--- src/rtl/cpr_pkg.sv ---
// rtl/cpr_pkg.sv - shared state encoding and prefetch sizing for the cpr RAM reader
package cpr_pkg;

   typedef enum logic [1:0] {
      ST_IDLE  = 2'd0,
      ST_READ  = 2'd1,
      ST_DRAIN = 2'd2,
      ST_FIN   = 2'd3
   } state_e;

   localparam int PREFETCH_DEPTH = 4;
   localparam int RD_LATENCY     = 2;

endpackage

--- src/rtl/cpr_reader_fifo.sv ---
// rtl/cpr_reader_fifo.sv - small prefetch FIFO carrying {last, data} with occupancy output
module cpr_reader_fifo
   import cpr_pkg::*;
#(
   parameter int WIDTH = 33,
   parameter int DEPTH = PREFETCH_DEPTH
) (
   input  logic                   clk_i,
   input  logic                   rst_n_i,
   input  logic                   push_i,
   input  logic [WIDTH-1:0]       wdata_i,
   input  logic                   pop_i,
   output logic [WIDTH-1:0]       rdata_o,
   output logic                   empty_o,
   output logic [$clog2(DEPTH):0] count_o
);
   localparam int PTR_W = $clog2(DEPTH);

   logic [WIDTH-1:0] mem_q [DEPTH];
   logic [PTR_W-1:0] wr_ptr_q, rd_ptr_q;
   logic [PTR_W:0]   count_q;
   logic             do_push, do_pop;

   assign do_pop  = pop_i && (count_q != '0);
   assign do_push = push_i && (count_q != (PTR_W+1)'(DEPTH));

   always_ff @(posedge clk_i or negedge rst_n_i) begin
      if (!rst_n_i) begin
         for (int i = 0; i < DEPTH; i++) mem_q[i] <= '0;
         wr_ptr_q <= '0;
         rd_ptr_q <= '0;
         count_q  <= '0;
      end else begin
         if (do_push) begin
            mem_q[wr_ptr_q] <= wdata_i;
            wr_ptr_q        <= wr_ptr_q + 1'b1;
         end
         if (do_pop) rd_ptr_q <= rd_ptr_q + 1'b1;
         count_q <= count_q + (PTR_W+1)'(do_push) - (PTR_W+1)'(do_pop);
      end
   end

   assign rdata_o = mem_q[rd_ptr_q];
   assign empty_o = (count_q == '0);
   assign count_o = count_q;

endmodule

--- src/rtl/cpr_ram_reader.sv ---
// rtl/cpr_ram_reader.sv - streams a contiguous RAM address range out on a valid/ready port
// Reads are issued ahead of the consumer so output stalls never lose or repeat words.
module cpr_ram_reader
   import cpr_pkg::*;
#(
   parameter int DATA_WIDTH = 32,
   parameter int ADDR_WIDTH = 14
) (
   input  logic                  CLK,
   input  logic                  RST_N,
   input  logic                  start,
   input  logic [ADDR_WIDTH-1:0] base_addr,
   input  logic [ADDR_WIDTH:0]   length,
   output logic                  busy,
   output logic                  done,
   output logic [ADDR_WIDTH-1:0] ram_addr,
   output logic [DATA_WIDTH-1:0] ram_din,
   output logic                  ram_we,
   input  logic [DATA_WIDTH-1:0] ram_dout,
   output logic [DATA_WIDTH-1:0] out_data,
   output logic                  out_valid,
   input  logic                  out_ready,
   output logic                  out_last
);
   localparam int               OCC_W   = $clog2(PREFETCH_DEPTH) + 1;
   localparam logic [OCC_W-1:0] DEPTH_L = OCC_W'(PREFETCH_DEPTH);
   localparam logic [ADDR_WIDTH:0] LEN_ONE = (ADDR_WIDTH+1)'(1);

   state_e                state_q, state_d;
   logic [ADDR_WIDTH:0]   len_q, len_d;
   logic [ADDR_WIDTH:0]   issued_q, issued_d;
   logic [ADDR_WIDTH-1:0] addr_q, addr_d;
   logic [RD_LATENCY-1:0] infl_vld_q, infl_last_q;
   logic                  issue, issue_last;
   logic [OCC_W-1:0]      fifo_count, infl_count;
   logic                  fifo_empty, head_last, pop, room;
   logic [DATA_WIDTH-1:0] head_data;

   always_comb begin
      infl_count = '0;
      for (int i = 0; i < RD_LATENCY; i++)
         infl_count = infl_count + OCC_W'(infl_vld_q[i]);
   end

   // Bound on words already committed (buffered or in flight) keeps the FIFO from overflowing
   // without ever looking at out_ready.
   assign room = (fifo_count + infl_count) < DEPTH_L;
   assign pop  = out_valid && out_ready;

   always_comb begin
      state_d    = state_q;
      len_d      = len_q;
      issued_d   = issued_q;
      addr_d     = addr_q;
      issue      = 1'b0;
      issue_last = 1'b0;
      case (state_q)
         ST_IDLE: begin
            if (start) begin
               len_d    = length;
               issued_d = '0;
               if (length == '0) begin
                  state_d = ST_FIN;
               end else begin
                  issue      = 1'b1;
                  issue_last = (length == LEN_ONE);
                  addr_d     = base_addr;
                  issued_d   = LEN_ONE;
                  state_d    = ST_READ;
               end
            end
         end
         ST_READ: begin
            if (issued_q == len_q) begin
               state_d = ST_DRAIN;
            end else if (room) begin
               issue      = 1'b1;
               issue_last = (issued_q == len_q - 1'b1);
               addr_d     = addr_q + 1'b1;
               issued_d   = issued_q + 1'b1;
            end
         end
         ST_DRAIN: begin
            if (pop && head_last) state_d = ST_FIN;
         end
         ST_FIN: begin
            state_d = ST_IDLE;
         end
         default: state_d = ST_IDLE;
      endcase
   end

   always_ff @(posedge CLK or negedge RST_N) begin
      if (!RST_N) begin
         state_q     <= ST_IDLE;
         len_q       <= '0;
         issued_q    <= '0;
         addr_q      <= '0;
         infl_vld_q  <= '0;
         infl_last_q <= '0;
      end else begin
         state_q     <= state_d;
         len_q       <= len_d;
         issued_q    <= issued_d;
         addr_q      <= addr_d;
         infl_vld_q  <= {infl_vld_q[RD_LATENCY-2:0], issue};
         infl_last_q <= {infl_last_q[RD_LATENCY-2:0], issue_last};
      end
   end

   cpr_reader_fifo #(
      .WIDTH (DATA_WIDTH + 1),
      .DEPTH (PREFETCH_DEPTH)
   ) u_fifo (
      .clk_i   (CLK),
      .rst_n_i (RST_N),
      .push_i  (infl_vld_q[RD_LATENCY-1]),
      .wdata_i ({infl_last_q[RD_LATENCY-1], ram_dout}),
      .pop_i   (pop),
      .rdata_o ({head_last, head_data}),
      .empty_o (fifo_empty),
      .count_o (fifo_count)
   );

   assign ram_addr  = addr_q;
   assign ram_din   = '0;
   assign ram_we    = 1'b0;
   assign out_valid = !fifo_empty;
   assign out_data  = head_data;
   // Stale slots may still hold an old last flag, so it is only meaningful with valid.
   assign out_last  = head_last && !fifo_empty;
   assign busy      = (state_q == ST_READ) || (state_q == ST_DRAIN);
   assign done      = (state_q == ST_FIN);

endmodule
--- config.mk ---
export PLATFORM = asap7
export DESIGN_NAME = cpr_ram_reader
export DESIGN_NICKNAME = d
export VERILOG_FILES = /design/src/rtl/cpr_pkg.sv /design/src/rtl/cpr_reader_fifo.sv /design/src/rtl/cpr_ram_reader.sv
export SDC_FILE = /design/constraint.sdc
export NUM_CORES = 1
export LEC_CHECK = 0
export BUFFER_PORTS_ARGS = -buffer_cell BUFx2_ASAP7_75t_R
export CAP_MARGIN = 20
export CORE_MARGIN = 2
export CORE_UTILIZATION = 59
export CORNER = TC
export CTS_CLUSTER_SIZE = 16
export DETAILED_ROUTE_END_ITERATION = 8
export GPL_ROUTABILITY_DRIVEN = 0
export PLACE_DENSITY = 0.82
export SETUP_SLACK_MARGIN = 20.0
export SLEW_MARGIN = 0
export SYNTH_ARGS = -nofsm -noshare
export SYNTH_HDL_FRONTEND = slang
export SYNTH_HIERARCHICAL = 1
export SYNTH_MINIMUM_KEEP_SIZE = 0
export SYNTH_SLANG_ARGS = --single-unit
--- constraint.sdc ---
# times in ps, capacitances in fF
create_clock -name CLK -period 427 [get_ports CLK]
set_clock_uncertainty 15 [all_clocks]
set_input_delay 85.4 -clock CLK [delete_from_list [all_inputs] [get_ports CLK]]
set_output_delay 85.4 -clock CLK [all_outputs]
set_load 1 [all_outputs]
==> results of run 1 <==
how the worst min path moves through the flow:
stage,startpoint,end,slack [ps],cells after the start
2_1_floorplan,infl_last_q[0],infl_last_q[1],32,1
3_3_place_gp,infl_last_q[0],infl_last_q[1],32,1
6_report,RST_N,u_fifo/mem_q[40],2,2
4_1_cts,base_addr[11],ram_addr[11],2,3
5_1_grt,length[1],len_q[1],0.07,2
3_5_place_dp,infl_last_q[0],infl_last_q[1],33,1
cell families after synthesis:
| family | after synthesis | share of synthesized area (%) |
|---|---|---|
| adder cells (fa/ha/maj) | 2 | 0.215 |
| AO/OA/AOI/OAI | 344 | 21.6 |
| flip-flops | 189 | 45.9 |
| XOR/XNOR | 33 | 3.39 |
| buffers and inverters | 251 | 10.1 |
| AND/OR/NAND/NOR | 322 | 18.7 |
| other | 3 | 0.0840 |
registers in the layout (all words and copies together), names as in the netlist:
signal / count
state_q: 2
infl_vld_q: 2
ram_addr: 14
u_fifo/mem_q: 132
infl_last_q: 2
len_q: 15
u_fifo/wr_ptr_q: 2
u_fifo/count_o: 3
u_fifo/rd_ptr_q: 2
issued_q: 15
Yosys cell counts:
master and count:
BUFx6f 14, NOR2x1 126, AOI22x1 6, AND3x2 2, AND4x1 9, AO21x1 220
TIEHIx1 2, OA21x2 17, XNOR2x2 17, AND5x1 1, OAI21x1 9, AND3x1 51
DFFASRHQNx1 189, AND2x2 40, NAND2x2 2, OR2x2 12, BUFx12f 2, AND2x4 1
AO32x1 4, MAJx2 1, OAI22x1 4, OA211x2 44, OR3x1 18, AO21x2 24
INVx1 145, NAND2x1 47, AOI221x1 1, NAND3x1 1, NAND3x2 2, AO22x1 5
XOR2x2 16, AOI21x1 7, TIELOx1 1, AOI211x1 2, OR4x1 9, BUFx3 17
OR5x1 1, BUFx4f 1, FAx1 1, OA31x2 1, BUFx2 72
per-stage QoR:
| step | hold slack [ps] | total power [mW] | setup WS (ps) | utilization, % | cell area [µm²] |
|---|---|---|---|---|---|
| floorplan | 31.6 | 2.24 | 51.7 | - | 166 |
| global placement | 32.5 | 2.44 | 38.4 | 66.1 | 171 |
| detailed placement | 32.5 | 2.46 | 33.5 | 66.1 | 171 |
| CTS | 1.51 | 2.93 | 11.7 | 69.3 | 179 |
| global route | 0.0748 | 3.07 | 10.6 | 70.1 | 181 |
| finish | 1.85 | 2.95 | 23.7 | 70.1 | 181 |
power by group:
part / internal, mW / switching, mW / total [mW]
sequential: 0.800 / 0.185 / 0.985
clock: 0.193 / 0.217 / 0.410
combinational: 0.817 / 0.742 / 1.56
area by class of cell:
| cell class | instances | area [µm²] |
|---|---|---|
| fill | 1358 | 77.2 |
| sequential | 189 | 71.6 |
| multi-input combinational | 701 | 68.6 |
| timing repair buffer | 167 | 14.9 |
| tie | 222 | 9.71 |
| inverter | 145 | 6.34 |
| clock buffer | 18 | 3.54 |
| tap | 118 | 3.44 |
| clock inverter | 14 | 2.76 |
routing by layer:
layer | part of all wire, % | track usage, % | wire length, µm | vias up
M2 | 35 | 21.2 | 1130 | 5944
M6 | 0 | 0 | 0 | 0
M5 | 3.8 | 2.47 | 124 | 2
M7 | 0 | 0 | 0 | -
M3 | 50 | 19.6 | 1620 | 791
M4 | 11 | 2.42 | 361 | 116
M1 | - | - | - | 4094
worst register-to-register path, delay by kind of cell (launching register included):
family | cells | stage delay (ps)
xor gates and xnor gates | 1 | 39
AOI/OAI and AO/OA | 1 | 35
buffers and inverters | 1 | 30
DFF | 1 | 75
and+or+nand+nor | 5 | 185
layout by cell type (no fill, tap or decap), drive strengths merged, types with 4 or more instances in the layout:
cell type and instances:
AO32 4, TIEHI 189, OR4 9, NOR2 126
OA21 17, XNOR2 17, AND3 53, AO22 5
AND2 41, OAI21 9, AO21 244, AOI22 6
INV 153, OR2 12, OR3 18, TIELO 33
DFFASRHQN 189, BUF 185, AND4 9, NAND2 49
OAI22 4, CKINVDC 6, AOI21 7, XOR2 16
OA211 44
what timing repair did:
action / CTS / global route
endpoints found under the hold margin: 5 / 12
resized for setup: 10 / 12
setup buffers: 6 / 4
hold buffers: 1 / 12
pin swaps: 1 / 0
cloned: 4 / 2
endpoints found under the setup margin: 28 / 35
==> summary.txt, run 1 <==
Run status
  • Outcome: complete, no violations

Critical path
  • Required time of the critical path: about 330 ps
  • Most common cell on crit path: BUFx6f
  • Worst setup SP type: flop
  • Crit. Startpoint: u_fifo/rd_ptr_q[1]
  • Crit-path max cell delay: about 60 ps
  • Worst r2r src: issued_q[4]
  • Crit path kind: reg -> out
  • Worst-path maximum fanout: 13
  • Buffer and inverter count on the worst path: 4
  • Critical-path cell list: BUFx6f -> BUFx6f -> BUFx10 -> OA211x2 -> AO21x1 -> BUFx2
  • CP delay by family, top: buffers and inverters
  • RR Endpoint: issued_q[8]
  • Critical path depth: 6
  • FF-to-FF path depth: 8
  • Worst reg2reg setup slack: 28 ps
  • Worst Path Arrival: around 300 ps
  • Crit. End Element: output port
  • CP max stage cell: DFFASRHQNx1
  • End of the critical path: out_data[31]

STA
  • Slew Limit Headroom: around 26%
  • Tmin final: about 400 ps
  • Final Hold Fails: 0
  • Fin crit share: 94.5%
  • Max Freq: 2480 MHz
  • TNS Setup: 0 ps
  • Worst Max-Slew Pin Slew: about 240 ps
  • Fin. max-slew vios: 0
  • # setup viols final: 0
  • RSZ-0062 raised after global routing: true

Clock tree
  • CTS tree: done
  • CTS root buf: BUFx4
  • H-tree depth: 4
  • Num CTS Buffers: 17
  • CTS Sinks: about 190
  • Worst-path clk slew: 19 ps
  • Later-pin clock latency in the skew report: ~87 ps
  • Maximum buffer depth of the clock tree: 2

Finish
  • Share of cells above drive strength 1: between 20% and 30%
  • Layout area overhead: 15.9%
  • # nets final: ~1500
  • Non-filler instance count after layout: between 1500 and 2000
  • Ant diodes: 0

Synth
  • Mapped cell area: between 150 and 200 µm²
  • Yosys cell types: 41
  • Mean post-synth cell area: 0.136 µm²
  • Synthesized instance count: around 1100
  • Dominant cell type by area after synthesis: DFFASRHQNx1
  • Seq/Total Area, Yosys: 45.9%
  • Area share of the largest cell type after synthesis: about 46%
  • Yosys warnings: 33
  • Post-synthesis register bit count: around 190
  • Top area cells in the synthesized netlist: DFFASRHQNx1 (46%), AO21x1 (12%), NOR2x1 (7.1%)

Worst hold path
  • HP Class: in -> async

Detailed routing
  • Routed Antenna Nets: 0
  • Iteration-0 DRC Markers: between 300 and 400
  • DRC: 0
  • DRT Wirelength: between 3 and 4 mm
  • TritonRoute pass-1 iters: 5
  • Drt wl/cell: about 2.1 µm
  • Vias per std cell: between 6 and 7
  • Via count: 10947

Global route
  • First-pass GRT wire length: ~5 mm
  • Vias in the first global route: ~9800
  • GR Overflow Total: 0
  • GRT Util Overall: about a tenth
  • Pin count of the biggest net entering global routing: 76

Placed design
  • Placed insts: 1513
  • HPWL Detailed: approximately 2.1 mm
  • Port buffer count: approximately 110

Pwr
  • Power Density: 16300 mW/mm²
  • Static Leak: roughly 120 nW
  • Max VDD drop: around 0.0084 V

Floorplan
  • I/O pins: roughly 150
  • Initial Utilization: 60.5%
  • Die H: about 20 µm
  • Core area: between 200 and 300 µm²
  • Die area: between 400 and 500 µm²
  • FP Rows: ~60
  • Chip Width: between 20 and 25 µm

Run
  • Max-Cap Viols: 0
(Power assumes the default switching activity.)
==> run 2, diff against run 1 <==
--- a/config.mk
+++ b/config.mk
@@ -5,15 +5,14 @@
 export SDC_FILE = /design/constraint.sdc
 export NUM_CORES = 1
 export LEC_CHECK = 0
-export BUFFER_PORTS_ARGS = -buffer_cell BUFx2_ASAP7_75t_R
+export BUFFER_PORTS_ARGS = -buffer_cell BUFx3_ASAP7_75t_R
 export CAP_MARGIN = 20
 export CORE_MARGIN = 2
-export CORE_UTILIZATION = 59
+export CORE_UTILIZATION = 35
 export CORNER = TC
 export CTS_CLUSTER_SIZE = 16
 export DETAILED_ROUTE_END_ITERATION = 8
 export GPL_ROUTABILITY_DRIVEN = 0
-export PLACE_DENSITY = 0.82
 export SETUP_SLACK_MARGIN = 20.0
 export SLEW_MARGIN = 0
 export SYNTH_ARGS = -nofsm -noshare
==> summary.txt, run 2 (same netlist as run 1, synthesis figures left out) <==
Run status
  • Outcome: complete, no violations

Placed design
  • HPWL Detailed: 2.30 mm (+10%)
  • Placed insts: 1553 (+2.6%)
  • Port buffer count: 114 (unchanged)

Detailed routing
  • Iteration-0 DRC Markers: 256 (-29%)
  • TritonRoute pass-1 iters: 4 (-1)
  • Via count: 10979 (+0.29%)
  • DRC: 0 (unchanged)
  • Drt wl/cell: 2.20 µm (+7.1%)
  • Vias per std cell: 6.64 (-4.6%)
  • DRT Wirelength: 3.64 mm (+12%)
  • Routed Antenna Nets: 0 (unchanged)

STA
  • Max Freq: 2390 MHz (-3.7%)
  • Hold Slack: 12.1 ps (+10.3 ps)
  • TNS Setup: 0 ps (unchanged)
  • Slew Limit Headroom: 29.0% (+3.0 points)
  • Worst Max-Slew Pin Slew: 227 ps (-9.66 ps)
  • Tmin final: 419 ps (+15.4 ps)
  • # setup viols final: 0 (unchanged)
  • Final Hold Fails: 0 (unchanged)
  • Fin. max-slew vios: 0 (unchanged)
  • Fin crit share: 98.1% (+3.6 points)
  • RSZ-0062 raised after global routing: true

Clock tree
  • H-tree depth: 4 (unchanged)
  • CTS root buf: BUFx4
  • CTS tree: done
  • Maximum buffer depth of the clock tree: 2 (unchanged)
  • Num CTS Buffers: 17 (unchanged)
  • CTS Sinks: 189 (unchanged)
  • Worst-path clk slew: 18 ps (about the same)
  • Later-pin clock latency in the skew report: 92 ps (+5 ps)

Critical path
  • Worst Path Arrival: 318 ps (+15 ps)
  • Worst setup SP type: flop
  • Crit path kind: reg -> out
  • Crit. End Element: output port
  • Worst r2r src: issued_q[11]
  • Worst-path maximum fanout: 7 (-6)
  • FF-to-FF path depth: 8 (unchanged)
  • RR Endpoint: issued_q[8]
  • Required time of the critical path: 327 ps (about the same)
  • Worst reg2reg setup slack: 26 ps (-2 ps)

Finish
  • Leading cell type in the layout, fill and taps excluded: AO21x1
  • Largest register FFs: 132 (unchanged)
  • Non-filler instance count after layout: 1654 (+5.1%)
  • Biggest register: u_fifo/mem_q
  • Ant diodes: 0 (unchanged)
  • Layout area overhead: 19.4%
  • Registers with the most flip-flops: u_fifo/mem_q (132), issued_q (15), len_q (15)
  • Most frequent cells in the layout: AO21x1 (219), DFFASRHQNx1 (189), TIEHIx1 (189)
  • Post-layout util: 42.6% (-28 points)
  • Share of cells above drive strength 1: 28.5% (+2.6 points)
  • # nets final: 1554 (+3.0%)

Floorplan
  • FP Rows: 77 (+31%)
  • Initial Utilization: 35.7% (-25 points)
  • Chip Width: 25.1 µm (+24%)
  • I/O pins: 148 (unchanged)
  • Die H: 25.1 µm (+24%)
  • Core area: 438 µm² (+70%)
  • Die area: 631 µm² (+54%)

Global route
  • First-pass GRT wire length: 5.64 mm (+10%)
  • Vias in the first global route: 10153 (+3.7%)
  • Pin count of the biggest net entering global routing: 76 (unchanged)
  • GR Overflow Total: 0 (unchanged)
  • GRT Util Overall: 6.96% (-2.4 points)

Pwr
  • Power Density: 16300 mW/mm² (about the same)
  • Static Leak: 128 nW (+6.6%)
  • Max VDD drop: 0.00666 V (-21%)

Run
  • Max-Cap Viols: 0 (unchanged)

Worst hold path
  • HP Class: in -> async
-- run 2: worst max-delay path, cell delays in order (launching register included) --
cell and delay [ps]:
DFFASRHQNx1 73, BUFx12 35, NAND2x1 9, OA211x2 34, AO21x2 32, AND2x2 23, BUFx3 18
-- run 2: cell type report --
type / count / area (µm²)
Tap cell: 154 / 4.49
Multi-Input combinational cell: 701 / 68.8
Timing Repair Buffer: 212 / 20.1
Inverter: 145 / 6.37
Fill cell: 2206 / 251
Tie cell: 222 / 9.71
Clock buffer: 24 / 4.34
Sequential cell: 189 / 71.6
Clock inverter: 7 / 0.860
-- run 2: how the worst max path moves through the flow --
stage                  startpoint            to  slack, ps  depth (start not counted)
6_report       u_fifo/rd_ptr_q[1]      out_last          8                          6
2_1_floorplan         issued_q[4]   issued_q[8]         52                          9
3_3_place_gp            length[6]   ram_addr[5]         35                          9
4_1_cts        u_fifo/rd_ptr_q[1]      out_last          4                          6
3_5_place_dp            length[6]   ram_addr[5]         32                          9
5_1_grt        u_fifo/rd_ptr_q[1]  out_data[27]         -7                          6
-- run 2: metrics by stage --
stage / area (µm²) / setup slack (ps) / power [mW]
after floorplan: 166 / 51.7 / 2.24
after global placement: 174 / 34.9 / 2.52
after global routing: 186 / -7.12 / 3.17
final: 186 / 8.29 / 3.04
after detailed placement: 174 / 32.2 / 2.53
after CTS: 186 / 3.84 / 3.06
-- run 2: power by group --
part	total, mW	internal (mW)	switching, mW
clock network	0.414	0.215	0.199
logic	1.64	0.876	0.761
registers	0.989	0.801	0.188
total	3.04	1.89	1.15
-- run 2: layer usage --
metal | vias to the layer above | track usage, % | wire, µm
M7 | - | 0 | 0
M6 | 0 | 0 | 0
M5 | 0 | 1.84 | 104
M4 | 97 | 2.87 | 294
M3 | 523 | 13.9 | 1800
M2 | 6176 | 15.4 | 1440
M1 | 4183 | - | -
-- run 2: timing repair --
item,CTS,global route
pin swaps,1,0
gates resized for setup,29,6
hold endpoints to repair,114,5
setup buffers,6,0
hold buffers,53,1
setup endpoints to repair,33,33
gates cloned,9,1
==> run 3, diff against run 2 <==
--- a/config.mk
+++ b/config.mk
@@ -5,14 +5,15 @@
 export SDC_FILE = /design/constraint.sdc
 export NUM_CORES = 1
 export LEC_CHECK = 0
-export BUFFER_PORTS_ARGS = -buffer_cell BUFx3_ASAP7_75t_R
 export CAP_MARGIN = 20
 export CORE_MARGIN = 2
 export CORE_UTILIZATION = 35
 export CORNER = TC
 export CTS_CLUSTER_SIZE = 16
 export DETAILED_ROUTE_END_ITERATION = 8
+export DONT_BUFFER_PORTS = 1
 export GPL_ROUTABILITY_DRIVEN = 0
+export PLACE_DENSITY = 0.56
 export SETUP_SLACK_MARGIN = 20.0
 export SLEW_MARGIN = 0
 export SYNTH_ARGS = -nofsm -noshare
==> summary.txt, run 3 (same netlist as run 1, synthesis figures left out) <==
Finish
  • Most frequent cells in the layout: AO21x1 (219), DFFASRHQNx1 (189), TIEHIx1 (189)
  • Layout area overhead: 17.4%
  • Share of cells above drive strength 1: 27.4% (-1.2 points)
  • # nets final: 1529 (-1.6%)
  • Leading cell type in the layout, fill and taps excluded: AO21x1
  • Ant diodes: 0 (unchanged)
  • Biggest register: u_fifo/mem_q
  • Largest register FFs: 132 (unchanged)
  • Registers with the most flip-flops: u_fifo/mem_q (132), issued_q (15), len_q (15)

Floorplan
  • Die H: 25.1 µm (unchanged)
  • FP Rows: 77 (unchanged)
  • Core area: 438 µm² (unchanged)
  • I/O pins: 148 (unchanged)
  • Initial Utilization: 35.7% (unchanged)
  • Die area: 631 µm² (unchanged)
  • Chip Width: 25.1 µm (unchanged)

STA
  • Hold Slack: 13.7 ps (+1.59 ps)
  • RSZ-0062 raised after global routing: true
  • Fin crit share: 96.1% (-2.0 points)
  • Max Freq: 2440 MHz (+2.1%)
  • Worst Max-Slew Pin Slew: 160 ps (-67.2 ps)
  • Tmin final: 410 ps (-8.52 ps)
  • PnR worst setup slack: 16.8 ps (+8.52 ps)
  • Final Hold Fails: 0 (unchanged)
  • # setup viols final: 0 (unchanged)
  • TNS Setup: 0 ps (unchanged)
  • Slew Limit Headroom: 50.0% (+21 points)
  • Fin. max-slew vios: 0 (unchanged)

Critical path
  • Crit-path max cell delay: 61 ps (-13 ps)
  • Worst-path maximum fanout: 49 (+42)
  • Critical-path cell list: BUFx6f -> BUFx10 -> OA211x2 -> AO21x1
  • FF-to-FF path depth: 8 (unchanged)
  • Worst reg2reg setup slack: 31 ps (+5 ps)
  • Required time of the critical path: 327 ps (about the same)
  • Worst setup SP type: flop
  • Crit path kind: reg -> out
  • CP max stage cell: DFFASRHQNx1
  • Worst Path Arrival: 310 ps (-9 ps)
  • Worst r2r src: ram_addr[0]
  • RR Endpoint: ram_addr[13]
  • Crit. End Element: output port
  • Crit. Startpoint: u_fifo/rd_ptr_q[1]
  • End of the critical path: out_data[19]

Detailed routing
  • Iteration-0 DRC Markers: 314 (+23%)
  • Drt wl/cell: 2.27 µm (+3.3%)
  • Via count: 11021 (+0.38%)
  • TritonRoute pass-1 iters: 4 (unchanged)
  • Routed Antenna Nets: 0 (unchanged)
  • DRC: 0 (unchanged)
  • Routed M3 length: 1.82 mm (+1.1%)
  • Routed wl M4: 323 µm (+9.9%)
  • Wl on M2: 1.45 mm (+0.35%)
  • DRT Wirelength: 3.71 mm (+1.8%)
  • Vias per std cell: 6.76 (+1.9%)

Clock tree
  • Maximum buffer depth of the clock tree: 2 (unchanged)
  • CTS root buf: BUFx4
  • Later-pin clock latency in the skew report: 92 ps (about the same)
  • Worst-path clk slew: 18 ps (about the same)
  • CTS tree: done
  • CTS Sinks: 189 (unchanged)
  • H-tree depth: 4 (unchanged)
  • Num CTS Buffers: 17 (unchanged)

Placed design
  • Port buffer count: 0 (-100%)
  • HPWL Detailed: 2.26 mm (-2.1%)
  • Setup Slack @ Placement: 35.8 ps (+3.56 ps)

Global route
  • M2 Use GR: 15.2% (-0.23 points)
  • Vias in the first global route: 10104 (-0.48%)
  • GRT Util Overall: 6.89% (-0.068 points)
  • GR Overflow Total: 0 (unchanged)
  • Pin count of the biggest net entering global routing: 190 (+150%)
  • GRT busiest layer: M2
  • M4 Use GR: 2.83% (-0.048 points)
  • First-pass GRT wire length: 5.57 mm (-1.2%)
  • M3 GRT Util: 13.7% (-0.26 points)

Run
  • Max-Cap Viols: 0 (unchanged)

Run status
  • Outcome: complete, no violations

Pwr
  • Max VDD drop: 0.00562 V (-16%)
  • Power Density: 16200 mW/mm² (-0.69%)
  • Static Leak: 123 nW (-4.1%)

Worst hold path
  • HP Class: in -> reg
run 3: changes by cell type in the layout (fill, tap and decap cells not counted), moves of 3 or more:
| cell | before | now |
|---|---|---|
| BUFx3 | 136 | 22 |
| BUFx2 | 57 | 149 |
| BUFx12f | 7 | 2 |
| BUFx6f | 10 | 5 |
| BUFx24 | 0 | 3 |
| BUFx8 | 2 | 5 |
run 3: metal layers:
| layer | vias to the layer above | share of wire, % |
|---|---|---|
| M6 | 0 | 0 |
| M4 | 106 | 8.7 |
| M5 | 0 | 3.2 |
| M7 | - | 0 |
| M2 | 6235 | 39 |
| M3 | 546 | 49 |
| M1 | 4134 | - |
run 3: where the power goes:
group	leakage, nW	switching, mW	internal, mW	total (mW)
combinational	84.0	0.751	0.803	1.55
clock	7.57	0.207	0.223	0.430
sequential	31.4	0.186	0.801	0.987
total	123	1.14	1.83	2.97
run 3: worst min-delay path by stage:
| stage | from | to | slack (ps) | depth (start not counted) |
|---|---|---|---|---|
| detailed placement | infl_last_q[0] | infl_last_q[1] | 35 | 1 |
| global placement | infl_last_q[0] | infl_last_q[1] | 34 | 1 |
| finish | base_addr[0] | ram_addr[0] | 14 | 3 |
| CTS | ram_dout[12] | u_fifo/mem_q[45] | 0.08 | 2 |
| floorplan | infl_last_q[0] | infl_last_q[1] | 32 | 1 |
| global route | base_addr[0] | ram_addr[0] | 2 | 3 |
run 3: area by class of cell:
| class | count | area [µm²] |
|---|---|---|
| Sequential cell | 189 | 71.6 |
| Inverter | 145 | 6.36 |
| Clock inverter | 9 | 1.09 |
| Multi-Input combinational cell | 701 | 68.9 |
| Tap cell | 154 | 4.49 |
| Timing Repair Buffer | 187 | 16.8 |
| Fill cell | 2233 | 254 |
| Clock buffer | 23 | 4.40 |
| Tie cell | 222 | 9.71 |
run 3: per-stage QoR:
| step | area, µm² | utilization [%] | cells | power [mW] |
|---|---|---|---|---|
| 6_report | 183 | 41.9 | 1630 | 2.97 |
| 5_1_grt | 183 | 41.9 | 1630 | 3.10 |
| 4_1_cts | 180 | 41.1 | 1613 | 2.93 |
| 3_5_place_dp | 163 | 37.3 | 1433 | 2.36 |
| 3_3_place_gp | 163 | 37.3 | 1433 | 2.36 |
| 2_1_floorplan | 166 | - | 1363 | 2.24 |
run 3: timing repair:
| item | CTS | global route |
|---|---|---|
| endpoints found under the setup margin | 33 | 32 |
| hold buffers | 144 | 5 |
| cloned | 1 | 4 |
| setup buffers | 3 | 6 |
| pin swaps | 0 | 5 |
| endpoints found under the hold margin | 348 | 37 |
run 3: worst max-delay path, delay by kind of cell (launching register included):
family,cells,cell delay [ps]
buffers and inverters,2,56
AO/OA/AOI/OAI,2,79
flip-flops,1,61
